<file path="config.mk">
export PLATFORM = ihp-sg13g2
export DESIGN_NAME = pit_rw_ctrl
export DESIGN_NICKNAME = d
export VERILOG_FILES = /design/src/rtl/pit_pkg.sv /design/src/rtl/pit_cnt_regs.sv /design/src/rtl/pit_rw_ctrl.sv
export SDC_FILE = /design/constraint.sdc
export NUM_CORES = 1
export LEC_CHECK = 0
export BUFFER_PORTS_ARGS = -buffer_cell sg13g2_buf_2
export CAP_MARGIN = 20
export CORE_MARGIN = 20
export CORE_UTILIZATION = 29
export DETAILED_ROUTE_END_ITERATION = 12
export PLACE_DENSITY = 0.5
export SETUP_SLACK_MARGIN = 0.05
export SYNTH_ARGS = -nofsm -noshare
export SYNTH_HDL_FRONTEND = slang
export SYNTH_SLANG_ARGS = --single-unit
</file>
<file path="constraint.sdc">
create_clock -name clk -period 4.02 [get_ports clk]
set_input_delay 0.603 -clock clk [delete_from_list [all_inputs] [get_ports clk]]
set_output_delay 0.603 -clock clk [all_outputs]
set_load 0.05 [all_outputs]
</file>
<file path="src/rtl/pit_pkg.sv">
// Shared encodings for the 8254-style timer bus controller: address map,
// read/write-mode field values, select codes and counter mode numbers.
package pit_pkg;

    localparam logic [1:0] ADDR_CW     = 2'd3;

    localparam logic [1:0] RW_LATCH    = 2'b00;
    localparam logic [1:0] RW_LSB      = 2'b01;
    localparam logic [1:0] RW_MSB      = 2'b10;
    localparam logic [1:0] RW_BOTH     = 2'b11;

    localparam logic [1:0] SC_READBACK = 2'b11;

    localparam logic [2:0] MODE0 = 3'd0;
    localparam logic [2:0] MODE1 = 3'd1;
    localparam logic [2:0] MODE2 = 3'd2;
    localparam logic [2:0] MODE3 = 3'd3;
    localparam logic [2:0] MODE4 = 3'd4;
    localparam logic [2:0] MODE5 = 3'd5;

    // Codes 110/111 are aliases of modes 2 and 3 on the real part.
    function automatic logic [2:0] norm_mode(input logic [2:0] m);
        logic [2:0] r;
        case (m)
            3'b110:  r = MODE2;
            3'b111:  r = MODE3;
            default: r = m;
        endcase
        return r;
    endfunction

endpackage

</file>
<file path="src/rtl/pit_cnt_regs.sv">
// Per-counter programming state: rw/mode/bcd, count bytes, byte toggles, latch.
// Latency: load/cw pulses and register updates one cycle after the strobe; rd_byte is combinational.
// Backpressure: none, every strobe is accepted on the cycle it arrives.
module pit_cnt_regs
    import pit_pkg::*;
(
    input  logic        clk,
    input  logic        rst,
    input  logic        cw_wr,
    input  logic        latch_cmd,
    input  logic        data_wr,
    input  logic        rd,
    input  logic [7:0]  din,
    input  logic [15:0] cur,
    output logic [7:0]  msb,
    output logic [7:0]  lsb,
    output logic [2:0]  mode,
    output logic        bcd,
    output logic        load,
    output logic        cw_pulse,
    output logic [7:0]  rd_byte
);

    logic [1:0]  rw;
    logic        wr_tog;
    logic        rd_tog;
    logic        latch_vld;
    logic [15:0] latch;
    logic [15:0] src;

    assign src = latch_vld ? latch : cur;

    always_comb begin
        rd_byte = 8'h00;
        case (rw)
            RW_LSB:  rd_byte = src[7:0];
            RW_MSB:  rd_byte = src[15:8];
            RW_BOTH: rd_byte = rd_tog ? src[15:8] : src[7:0];
            default: rd_byte = 8'h00;
        endcase
    end

    always_ff @(posedge clk or posedge rst) begin
        if (rst) begin
            rw        <= RW_LATCH;
            mode      <= MODE0;
            bcd       <= 1'b0;
            msb       <= 8'h00;
            lsb       <= 8'h00;
            wr_tog    <= 1'b0;
            rd_tog    <= 1'b0;
            latch_vld <= 1'b0;
            latch     <= 16'h0000;
            load      <= 1'b0;
            cw_pulse  <= 1'b0;
        end else begin
            load     <= 1'b0;
            cw_pulse <= 1'b0;
            if (cw_wr) begin
                rw        <= din[5:4];
                mode      <= norm_mode(din[3:1]);
                bcd       <= din[0];
                wr_tog    <= 1'b0;
                rd_tog    <= 1'b0;
                latch_vld <= 1'b0;
                cw_pulse  <= 1'b1;
            end else if (latch_cmd) begin
                // First latch holds until its final byte has been read.
                if (!latch_vld) begin
                    latch     <= cur;
                    latch_vld <= 1'b1;
                end
            end else if (data_wr) begin
                case (rw)
                    RW_LSB: begin
                        lsb  <= din;
                        msb  <= 8'h00;
                        load <= 1'b1;
                    end
                    RW_MSB: begin
                        msb  <= din;
                        lsb  <= 8'h00;
                        load <= 1'b1;
                    end
                    RW_BOTH: begin
                        if (!wr_tog) begin
                            lsb    <= din;
                            wr_tog <= 1'b1;
                        end else begin
                            msb    <= din;
                            wr_tog <= 1'b0;
                            load   <= 1'b1;
                        end
                    end
                    default: ;
                endcase
            end else if (rd) begin
                case (rw)
                    RW_LSB, RW_MSB: latch_vld <= 1'b0;
                    RW_BOTH: begin
                        rd_tog <= ~rd_tog;
                        if (rd_tog) latch_vld <= 1'b0;
                    end
                    default: ;
                endcase
            end
        end
    end

endmodule

</file>
<file path="src/rtl/pit_rw_ctrl.sv">
// Bus-side read/write and control-word controller for a three-counter 8254-style timer.
// Latency: dout, count registers and load/cw pulses all update on the edge sampling the strobe.
// Backpressure: none; a write wins over a simultaneous read, which is dropped with dout held.
module pit_rw_ctrl
    import pit_pkg::*;
#(
    parameter int N_CNT = 3,
    parameter int CNT_W = 16
) (
    input  logic                   clk,
    input  logic                   rst,
    input  logic                   wr_en,
    input  logic                   rd_en,
    input  logic [1:0]             addr,
    input  logic [7:0]             din,
    output logic [7:0]             dout,
    input  logic [N_CNT*CNT_W-1:0] cnt_cur,
    output logic [N_CNT*8-1:0]     cnt_msb,
    output logic [N_CNT*8-1:0]     cnt_lsb,
    output logic [N_CNT*3-1:0]     cnt_mode,
    output logic [N_CNT-1:0]       cnt_bcd,
    output logic [N_CNT-1:0]       cnt_load,
    output logic [N_CNT-1:0]       cnt_cw_wr
);

    logic               wr_cw;
    logic               cw_is_latch;
    logic [N_CNT*8-1:0] rd_bus;
    logic [7:0]         rd_sel;

    assign wr_cw       = wr_en && (addr == ADDR_CW) && (din[7:6] != SC_READBACK);
    assign cw_is_latch = (din[5:4] == RW_LATCH);

    for (genvar i = 0; i < N_CNT; i++) begin : g_cnt
        logic sel_cw;
        assign sel_cw = wr_cw && (din[7:6] == 2'(i));

        pit_cnt_regs u_regs (
            .clk       (clk),
            .rst       (rst),
            .cw_wr     (sel_cw && !cw_is_latch),
            .latch_cmd (sel_cw && cw_is_latch),
            .data_wr   (wr_en && (addr == 2'(i))),
            .rd        (rd_en && !wr_en && (addr == 2'(i))),
            .din       (din),
            .cur       (cnt_cur[i*CNT_W +: CNT_W]),
            .msb       (cnt_msb[i*8 +: 8]),
            .lsb       (cnt_lsb[i*8 +: 8]),
            .mode      (cnt_mode[i*3 +: 3]),
            .bcd       (cnt_bcd[i]),
            .load      (cnt_load[i]),
            .cw_pulse  (cnt_cw_wr[i]),
            .rd_byte   (rd_bus[i*8 +: 8])
        );
    end

    always_comb begin
        rd_sel = 8'h00;
        for (int i = 0; i < N_CNT; i++) begin
            if (addr == 2'(i)) rd_sel = rd_bus[i*8 +: 8];
        end
    end

    always_ff @(posedge clk or posedge rst) begin
        if (rst) begin
            dout <= 8'h00;
        end else if (rd_en && !wr_en) begin
            dout <= (addr == ADDR_CW) ? 8'h00 : rd_sel;
        end
    end

endmodule

</file>
==> impl_results.md, run 1 <==
- RSZ-0062 raised after global routing: false
- Pleak: 1720 nW
- Starting Density: 0.296
- Clock power share: 0.332
- #FFs+latches synth: 137
- Post-Syn Area: 12,100 um2
- Psw: 1.29 mW
- Most used cell, CP: buf_1
- Comb pwr share: 0.195
- I/O pin total: 136
- Root Buffer: buf_8
- Crit path required time: 4.26 ns
- Crit path max-delay family: simple AND/OR/NAND/NOR gates
- Post-Syn Nets: 690
- Minimum clock period: 1.94 ns
- Ratio of cells with drive above 1 in the final layout: 0.235
- Worst rel slew slack: 0.815
- Max Freq: 0.516 GHz
- N_taps: 0
- All-Layer GR Usage: 0.0614
- Max VDD drop: 12.1 mV
- Top cells by area, synth: dfrbpq_1 (56%), mux2_1 (16%), nand2_1 (6.0%)
- First-pass GRT wire length: 40.3 mm
- Clk_skew: 0.00649 ns
- Seq/Total Area, Yosys: 0.556
- Max cap viols: 0
- Start of the worst register-to-register path: g_cnt[2].u_regs.rw[1]
- Power Total: 5.08 mW
- Number of global-route vias before repair: 5,458
- Metal3 Usage GRT: 0.112
- Yosys warns: 1
- DP HPWL: 21.3 mm
- Number of setup buffers added after CTS: 0
- Final-report max-slew violation count: 0
- Crit-path max cell delay: 0.28 ns
- CP Capture Type: flip-flop
- ANT nets after route: 0
- Net Sw Frac: 0.255
- DR vias: 4,962
- DR iter-0 viols: 187
- Diodes inserted: 0
- Most used routing layer: Metal2
- H-Tree Depth: 5
- Int Pwr: 3.79 mW
- WHS: 0.279 ns
- Hold path startpoint: g_cnt[2].u_regs.msb[4]
- Core Region: 40,800 um2
- Die height: 244 um
- Rows: 53
- CTS Sinks: 137
- Pin count of the biggest net entering global routing: 17
- Cells along the critical path: buf_2, buf_1, nor2b_2, nand4_1, nor3_2, buf_1, buf_1, mux2_1
- CTS tree: built
- Tcrit/Tclk final: 0.482
- Seq pwr share: 0.473
- Final Util: 0.361
- Residual DRC: 0
- Initial antenna violation count: 0
- Status: finished, violations left
- DIE WIDTH: 244 um
- Metal2 Resource Use GR: 0.135
- Post-CTS Resized: 0
- Top cell type's share of synthesized area: 0.556
- Placed insts: 769
- Grt total ovfl: 0
- Nature of the critical path startpoint: input port
- Crit path kind: in -> reg
- Final GP Congestion: 0.518
- Slew @ Worst Pin: 0.465 ns
- Layout area overhead: 21.7%
- Avg Synthesized Cell Area: 19.2 um2
- Failing checks: fanout limit
- Clock-pin slew on the worst setup and hold paths: 0.03 ns
- Cell variety after synth: 31
- Worst-path maximum fanout: 8
- Power Density: 346 nW/um2
- Grt Metal4 use: 0
- Slowest CP cell: nor3_2
- Routed wire length: 27.4 mm
- Bufs and invs on worst path: 4
- Final non-filler cell total: 827
- Num CTS Buffers: 49
- Crit. Startpoint: addr[0]
- CP Data Arrival Time: 2.18 ns
- Hold buffer count at CTS: 0
- Post-Route Setup TNS: 0 ns
- Largest area contributor in the netlist: dfrbpq_1
- R2R Setup Slk: 2.51 ns
- Vias per std cell: 6.00
- Final Setup Violations: 0
- Nets: 882
- # port buffers: 135
- Max-fanout violation count: 1
- Clock Path Buffers: 3
- Clock Latency Late Sink: 0.37 ns
- Cell count after synthesis: 628
- Routed len/inst: 33.2 um
- TritonRoute pass-1 iters: 4
- Final hold vios: 0
- Die area: 59,600 um2
- Min-delay worst type: reg -> reg
## worst reg2reg max path: stages (launching register included)
cell,delay (ns)
dfrbpq_1,0.24
buf_1,0.17
nand2_1,0.17
o21ai_1,0.30
buf_1,0.19
buf_1,0.17
nand2_1,0.08
o21ai_1,0.05
## final cells by class
class / instances / area, um2
clock inverters: 9 / 49.0
repair buffers: 200 / 1700
fillers: 2592 / 26100
inverters: 23 / 125
flip-flops and latches: 137 / 6710
clock buffers: 49 / 1500
multi-input cells: 409 / 4620
## cells by family after synthesis
logic type,synth area share
flip-flops,0.556
multiplexers,0.156
AND/OR/NAND/NOR,0.131
XOR/XNOR,0.00721
AO/OA/AOI/OAI,0.0876
buffers and inverters,0.0625
## metal layers
layer	part of all wire	wire, um	up-vias
Metal1	-	-	2644
Metal4	0.0055	151	0
Metal2	0.49	13400	2286
Metal3	0.51	13900	32
Metal5	0	0	-
## placed cells by master (no fill, tap or decap)
cell type and count:
a21o_1 4, a21oi_1 7, a221oi_1 4, a22oi_1 24
and2_1 4, and4_1 1, buf_1 65, buf_16 16
buf_2 135, buf_8 33, dfrbpq_1 137, inv_1 32
mux2_1 104, nand2_1 100, nand2_2 1, nand2b_1 12
nand3_1 21, nand4_1 5, nor2_1 16, nor2_2 5
nor2b_1 8, nor2b_2 2, nor3_1 4, nor3_2 2
nor4_1 1, o21ai_1 69, or2_1 6, or3_1 3
xnor2_1 3, xor2_1 3
## power by group through the flow
stage          clock network [mW]  registers (mW)  logic, mW
3_3_place_gp                    0            2.43      0.994
6_report                     1.69            2.41      0.991
3_5_place_dp                    0            2.42      0.999
5_1_grt                      1.77            2.44       1.07
4_1_cts                      1.70            2.41       1.00
2_1_floorplan                   0            2.72      0.385
## flip-flops by register name (all words and copies together) (netlist names), 6 cells and up
name	count
dout	8
g_cnt.u_regs.latch	48
g_cnt.u_regs.lsb	24
g_cnt.u_regs.mode	9
g_cnt.u_regs.msb	24
g_cnt.u_regs.rw	6
## path summary, 6_finish.rpt
path	endpoint	cells past startpoint
min in group asynchronous	g_cnt[1].u_regs.latch[8]	2
max in group asynchronous	g_cnt[0].u_regs.latch[0]	6
min	g_cnt[2].u_regs.msb[4]	2
max reg2reg	g_cnt[2].u_regs.msb[2]	7
max	g_cnt[2].u_regs.latch[5]	8
min reg2reg	g_cnt[2].u_regs.msb[4]	2
## cells in the mapped netlist
| library cell | instances |
|---|---|
| nor4_1 | 1 |
| buf_8 | 7 |
| mux2_1 | 104 |
| and4_1 | 1 |
| or3_1 | 3 |
| a221oi_1 | 4 |
| dfrbpq_1 | 137 |
| nor2_2 | 5 |
| o21ai_1 | 69 |
| buf_4 | 2 |
| nor3_2 | 2 |
| nand2b_1 | 12 |
| inv_1 | 23 |
| xor2_1 | 3 |
| buf_16 | 1 |
| a22oi_1 | 24 |
| nor2b_1 | 8 |
| buf_2 | 19 |
| nand2_2 | 1 |
| nor2_1 | 16 |
| nand2_1 | 100 |
| nor2b_2 | 2 |
| a21o_1 | 4 |
| nand4_1 | 5 |
| or2_1 | 6 |
| a21oi_1 | 7 |
| nor3_1 | 4 |
| nand3_1 | 21 |
| xnor2_1 | 3 |
| and2_1 | 4 |
| buf_1 | 30 |
## stage by stage
| stage | cell area [um2] | worst slack (ns) |
|---|---|---|
| after floorplan | 12100 | 0.870 |
| after global placement | 13100 | 1.74 |
| after detailed placement | 13100 | 1.70 |
| after CTS | 14700 | 2.08 |
| after global routing | 14700 | 1.95 |
| final | 14700 | 2.08 |
Note: power is estimated with default switching activity, not from simulation.
==> run 2, diff against run 1 <==
==> constraint.sdc (replaced) <==
create_clock -name clk -period 1.81 [get_ports clk]
set_input_delay 0.2715 -clock clk [delete_from_list [all_inputs] [get_ports clk]]
set_output_delay 0.2715 -clock clk [all_outputs]
set_load 0.05 [all_outputs]
==> run 2 against run 1 <==
- the run still ends with fanout limit unresolved
- clock-buffer cell count did not move
- sequential share of layout area shrank 0.27 points
- largest power group unchanged
- final area increased by 0.60%
- die area is the same
- cell count is 0.73% higher
- critical path type is now reg -> reg
- largest cell class unchanged
- clock power rose by 120%
- global-route usage is essentially flat
- hold slack got worse by 0.19 ns
- combinational power increased by 120%
==> impl_results.md, run 2 (synthesis gave the netlist of run 1 again) <==
- Status: finished, violations left (unchanged)
- Failing checks: fanout limit (unchanged)
- Post-CTS Resized: 0 (unchanged)
- Crit path kind: reg -> reg (was in -> reg)
- Metal4 WL: 60 um (was 151 um)
- Worst rel slew slack: 0.842 (was 0.815)
- Placement Setup Slack: 0.225 ns (was 1.70 ns)
- Design area: 14,800 um2 (was 14,700 um2)
- Bufs and invs on worst path: 3 (was 4)
- Power Density: 764 nW/um2 (was 346 nW/um2)
- Slowest CP cell: dfrbpq_1 (was nor3_2)
- CTS tree: built (unchanged)
- Die height: 244 um (unchanged)
- Final Util: 0.363 (was 0.361)
- Metal3 routed WL: 14.1 mm (was 13.9 mm)
- Number of setup buffers added after CTS: 0 (unchanged)
- Starting Density: 0.296 (unchanged)
- WL Metal2: 13.2 mm (was 13.4 mm)
- Layout area overhead: 22.4% (was 21.7%)
- Nature of the critical path startpoint: flip-flop (was input port)
- Minimum clock period: 1.41 ns
- All-Layer GR Usage: 0.0613 (was 0.0614)
- I/O pin total: 136 (unchanged)
- Largest register FFs: 48 (unchanged)
- DR vias: 4,966 (was 4,962)
- CP Capture Type: flip-flop (unchanged)
- Ratio of cells with drive above 1 in the final layout: 0.244 (was 0.235)
- First-pass GRT wire length: 40.4 mm (was 40.3 mm)
- Register name with the most flops: g_cnt.u_regs.latch (unchanged)
- H-Tree Depth: 5 (unchanged)
- TritonRoute pass-1 iters: 4 (unchanged)
- Initial antenna violation count: 0 (unchanged)
- Worst-path maximum fanout: 8 (unchanged)
- Final GP Congestion: 0.523 (was 0.518)
- CTS Sinks: 137 (unchanged)
- Final-report max-slew violation count: 0 (unchanged)
- Max VDD drop: 12.7 mV (was 12.1 mV)
- Cell Area, Placed: 13,200 um2 (was 13,100 um2)
- N_taps: 0 (unchanged)
- DR iter-0 viols: 197 (was 187)
- Routed len/inst: 32.9 um (was 33.2 um)
- Nets: 888 (was 882)
- Most frequent cells in the layout: buf_2 (141), dfrbpq_1 (137), mux2_1 (104) (was dfrbpq_1 (137), buf_2 (135), mux2_1 (104))
- Root Buffer: buf_8 (unchanged)
- Most common cell after layout, fill and taps aside: buf_2 (was dfrbpq_1)
- DP HPWL: 21.3 mm (about the same)
- Rows: 53 (unchanged)
- Core Region: 40,800 um2 (unchanged)
- Crit-path max cell delay: 0.22 ns (was 0.28 ns)
- Grt total ovfl: 0 (unchanged)
- Min-delay worst type: in -> reg (was reg -> reg)
- Residual DRC: 0 (unchanged)
- Slew @ Worst Pin: 0.397 ns (was 0.465 ns)
- Routed wire length: 27.4 mm (about the same)
- Number of global-route vias before repair: 5,460 (was 5,458)
- DIE WIDTH: 244 um (unchanged)
- Biggest regs: g_cnt.u_regs.latch (48), g_cnt.u_regs.lsb (24), g_cnt.u_regs.msb (24) (unchanged)
- Clock Path Buffers: 3 (unchanged)
- Vias per std cell: 5.96 (was 6.00)
- Crit path required time: 2.04 ns (was 4.26 ns)
- ANT nets after route: 0 (unchanged)
- Final Setup Violations: 0 (unchanged)
- Cells along the critical path: buf_1, nor2_1, nor3_1, o21ai_1, buf_2, buf_1, o21ai_1 (was buf_2, buf_1, nor2b_2, nand4_1, nor3_2, buf_1, buf_1, mux2_1)
- FILL cells: 2,587 (was 2,592)
- Post-Route Setup TNS: 0 ns (unchanged)
- Max Freq: 0.712 GHz
- Die area: 59,600 um2 (unchanged)
- CP Data Arrival Time: 1.64 ns (was 2.18 ns)
- Hold buffer count at CTS: 0 (unchanged)
- Clk_skew: 0.00532 ns (was 0.00649 ns)
- Max cap viols: 0 (unchanged)
- Clock-pin slew on the worst setup and hold paths: 0.03 ns (about the same)
- Diodes inserted: 0 (unchanged)
- Num CTS Buffers: 49 (unchanged)
- Pleak: 1720 nW (about the same)
- Final hold vios: 0 (unchanged)
- Pin count of the biggest net entering global routing: 17 (unchanged)
- Max-fanout violation count: 1 (unchanged)
- # port buffers: 135 (unchanged)
- Tcrit/Tclk final: 0.776
- Power Total: 11.3 mW (was 5.08 mW)
- Crit path max-delay family: buffers and inverters (was simple AND/OR/NAND/NOR gates)
- Worst setup margin: 0.405 ns (was 2.08 ns)
- Clock Latency Late Sink: 0.37 ns (about the same)
- RSZ-0062 raised after global routing: false (unchanged)
run 2: changes by cell type in the layout (fill, tap and decap cells not counted):
cell,before,now
buf_1,65,63
buf_2,135,141
inv_1,32,31
inv_2,0,1
buf_8,33,35
run 2: per-layer routing:
metal | up-vias | share of wire | track usage
Metal1 | 2661 | - | -
Metal2 | 2285 | 0.48 | 0.134
Metal3 | 20 | 0.51 | 0.113
Metal4 | 0 | 0.0022 | 0
Metal5 | - | 0 | 0
run 2: power breakdown:
group          switching [mW]  internal, mW
sequential              0.286          5.06
combinational            1.48         0.727
clock                    1.12          2.63
total                    2.88          8.41
run 2: worst paths after layout:
path                                        start                         to  slack (ns)  cells past startpoint
setup / recovery            g_cnt[2].u_regs.rw[1]     g_cnt[2].u_regs.msb[2]        0.40                      7
hold / removal                             din[1]     g_cnt[2].u_regs.lsb[1]        0.09                      3
setup reg to reg            g_cnt[2].u_regs.rw[1]     g_cnt[2].u_regs.msb[2]        0.40                      7
hold reg to reg            g_cnt[0].u_regs.msb[3]     g_cnt[0].u_regs.msb[3]        0.28                      2
max in group asynchronous                     rst    g_cnt[2].u_regs.mode[1]        1.06                      4
min in group asynchronous                     rst  g_cnt[2].u_regs.latch_vld        0.38                      3
run 2: metrics by stage:
stage	hold WS (ns)	instances
floorplan	0.297	628
global placement	0.273	775
detailed placement	0.275	775
CTS	0.0623	833
global route	0.0658	833
finish	0.0873	833
run 2: area by class of cell:
| cell class | instances | area (um2) | area share |
|---|---|---|---|
| multi-input cells | 409 | 4620 | 0.312 |
| clock buffers | 49 | 1500 | 0.102 |
| clock inverters | 9 | 49.0 | 0.00331 |
| repair buffers | 206 | 1780 | 0.121 |
| inverters | 23 | 127 | 0.00859 |
| flip-flops and latches | 137 | 6710 | 0.454 |
run 2: worst reg2reg max path, delay by kind of cell (launching register included):
family / cells / stage delay, ns
AO/OA/AOI/OAI: 2 / 0.31
buffers and inverters: 3 / 0.46
flip-flops: 1 / 0.22
AND/OR/NAND/NOR: 2 / 0.28
==> run 3, diff against run 2 <==
--- a/config.mk
+++ b/config.mk
@@ -10,7 +10,7 @@
 export CORE_MARGIN = 20
 export CORE_UTILIZATION = 29
 export DETAILED_ROUTE_END_ITERATION = 12
-export PLACE_DENSITY = 0.5
+export PLACE_DENSITY = 0.52
 export SETUP_SLACK_MARGIN = 0.05
 export SYNTH_ARGS = -nofsm -noshare
 export SYNTH_HDL_FRONTEND = slang
==> constraint.sdc (replaced) <==
create_clock -name clk -period 1.2 [get_ports clk]
set_input_delay 0.18 -clock clk [delete_from_list [all_inputs] [get_ports clk]]
set_output_delay 0.18 -clock clk [all_outputs]
set_load 0.05 [all_outputs]
==> run 3 against run 2 <==
- the flow still finishes with violations (fanout limit)
- setup slack lost 0.28 ns
- clock power grew 51%
- critical path type unchanged
- sequential share of layout area down 3.1 points
- global-route usage is 0.12 points higher
- first-iteration DRC count shrank 1.0%
- clock-buffer cell count is the same
==> impl_results.md, run 3 (synthesis gave the netlist of run 1 again) <==
- Clk_skew: 0.0157 ns (was 0.00532 ns)
- Nature of the critical path startpoint: flip-flop (unchanged)
- Most common cell after layout, fill and taps aside: buf_2 (unchanged)
- Pin count of the biggest net entering global routing: 17 (unchanged)
- Register name with the most flops: g_cnt.u_regs.latch (unchanged)
- Crit path kind: reg -> reg (unchanged)
- Number of global-route vias before repair: 5,782 (was 5,460)
- Routed len/inst: 30.6 um (was 32.9 um)
- Final Util: 0.389 (was 0.363)
- Bufs and invs on worst path: 1 (was 3)
- Routed wire length: 27.8 mm (was 27.4 mm)
- Layout area overhead: 31.4% (was 22.4%)
- All-Layer GR Usage: 0.0625 (was 0.0613)
- First-pass GRT wire length: 41.3 mm (was 40.4 mm)
- ANT nets after route: 0 (unchanged)
- Crit path max-delay family: simple AND/OR/NAND/NOR gates (was buffers and inverters)
- Final-report max-slew violation count: 0 (unchanged)
- Failing checks: fanout limit (unchanged)
- RSZ-0062 raised after global routing: false (unchanged)
- Minimum clock period: 1.08 ns (was 1.41 ns)
- Max cap viols: 0 (unchanged)
- DR iter-0 viols: 195 (was 197)
- Max Freq: 0.928 GHz (was 0.712 GHz)
- Nets: 962 (was 888)
- TritonRoute pass-1 iters: 4 (unchanged)
- N_taps: 0 (unchanged)
- Largest register FFs: 48 (unchanged)
- Core Region: 40,800 um2 (unchanged)
- Multi-input logic area: 4620 um2 (about the same)
- Rows: 53 (unchanged)
- Status: finished, violations left (unchanged)
- CTS tree: built (unchanged)
- CP Data Arrival Time: 1.33 ns (was 1.64 ns)
- Clock Path Buffers: 3 (unchanged)
- FILL cells: 2,537 (was 2,587)
- Final non-filler cell total: 907 (was 833)
- Worst rel slew slack: 0.898 (was 0.842)
- Tcrit/Tclk final: 0.898 (was 0.776)
- Ratio of cells with drive above 1 in the final layout: 0.266 (was 0.244)
- Num CTS Buffers: 49 (unchanged)
- Placed insts: 811 (was 775)
- Final GP Congestion: 0.515 (was 0.523)
- Power Density: 1080 nW/um2 (was 764 nW/um2)
- H-Tree Depth: 5 (unchanged)
- Max VDD drop: 29.0 mV (was 12.7 mV)
- Crit path required time: 1.45 ns (was 2.04 ns)
- CP Capture Type: flip-flop (unchanged)
- Clock Latency Late Sink: 0.38 ns (was 0.37 ns)
- Cells along the critical path: or2_1, nand3_1, nor2_2, buf_8, nand3_1, o21ai_1 (was buf_1, nor2_1, nor3_1, o21ai_1, buf_2, buf_1, o21ai_1)
- Grt total ovfl: 0 (unchanged)
- Biggest regs: g_cnt.u_regs.latch (48), g_cnt.u_regs.lsb (24), g_cnt.u_regs.msb (24) (unchanged)
- Max-fanout violation count: 1 (unchanged)
- Final hold vios: 0 (unchanged)
- Pleak: 1670 nW (was 1720 nW)
- WHS: 0.0161 ns (was 0.0873 ns)
- Vias per std cell: 5.84 (was 5.96)
- Initial antenna violation count: 0 (unchanged)
- Seq. cell area: 6720 um2 (was 6710 um2)
- Slowest CP cell: dfrbpq_1 (unchanged)
- # port buffers: 135 (unchanged)
- Slew @ Worst Pin: 0.256 ns (was 0.397 ns)
- Starting Density: 0.296 (unchanged)
- DP HPWL: 21.5 mm (was 21.3 mm)
- Worst-path maximum fanout: 8 (unchanged)
- Most used cell, CP: nand3_1
- DR vias: 5,293 (was 4,966)
- Most frequent cells in the layout: buf_2 (162), dfrbpq_1 (135), mux2_1 (104) (was buf_2 (141), dfrbpq_1 (137), mux2_1 (104))
- Root Buffer: buf_8 (unchanged)
- Clock-pin slew on the worst setup and hold paths: 0.03 ns (about the same)
- Diodes inserted: 0 (unchanged)
- Crit-path max cell delay: 0.23 ns (was 0.22 ns)
- Die area: 59,600 um2 (unchanged)
- CTS Sinks: 137 (unchanged)
- Power Total: 17.2 mW (was 11.3 mW)
- Residual DRC: 0 (unchanged)
- Min-delay worst type: in -> reg (unchanged)
- Die height: 244 um (unchanged)
- Final Setup Violations: 0 (unchanged)
- I/O pin total: 136 (unchanged)
- DIE WIDTH: 244 um (unchanged)
-- run 3: cell types whose count changed in the layout (fill, tap and decap cells not counted), sizes merged --
cell	before	now
dlygate4sd3	0	38
buf	255	291
-- run 3: per-layer routing --
layer   GRT usage  wire [um]  up-vias
Metal5          0          1        -
Metal4   0.000148        301        2
Metal3      0.112      14000       59
Metal2      0.141      13500     2417
Metal1          -          -     2815
-- run 3: layout make-up --
cell class	instances	share of cell area
clock buffers	49	0.0947
clock inverters	9	0.00309
inverters	23	0.00823
multi-input cells	409	0.291
flip-flops and latches	137	0.423
repair buffers	280	0.180
-- run 3: metrics by stage --
step / setup WS [ns] / instance area [um2] / setup TNS [ns]
floorplan: 0.0712 / 12100 / 0
global placement: 0.00929 / 13700 / 0
detailed placement: -0.00861 / 13700 / -0.0438
CTS: 0.0974 / 15800 / 0
global route: 0.0506 / 15900 / 0
finish: 0.123 / 15900 / 0
-- run 3: final timing paths --
check,depth (start not counted),start,endpoint,slack (ns)
min in group asynchronous,3,rst,g_cnt[1].u_regs.lsb[0],0.16
max in group asynchronous,4,rst,g_cnt[1].u_regs.latch[4],0.69
min reg2reg,2,g_cnt[0].u_regs.msb[1],g_cnt[0].u_regs.msb[1],0.28
max reg2reg,6,g_cnt[1].u_regs.rw[1],g_cnt[1].u_regs.msb[6],0.12
max,6,g_cnt[1].u_regs.rw[1],g_cnt[1].u_regs.msb[6],0.12
min,2,cnt_cur[16],g_cnt[1].u_regs.latch[0],0.02
-- run 3: power by group --
part,internal (mW),total [mW],switching (mW)
Combinational,1.22,3.45,2.23
Sequential,7.63,8.06,0.428
Clock,3.97,5.65,1.68
-- run 3: what timing repair did --
action / 4_1_cts / 5_1_grt
endpoints found under the setup margin: 0 / 12
setup buffers: 0 / 0
hold buffers: 36 / 2
gates resized for setup: 0 / 3
hold endpoints to repair: 37 / 2
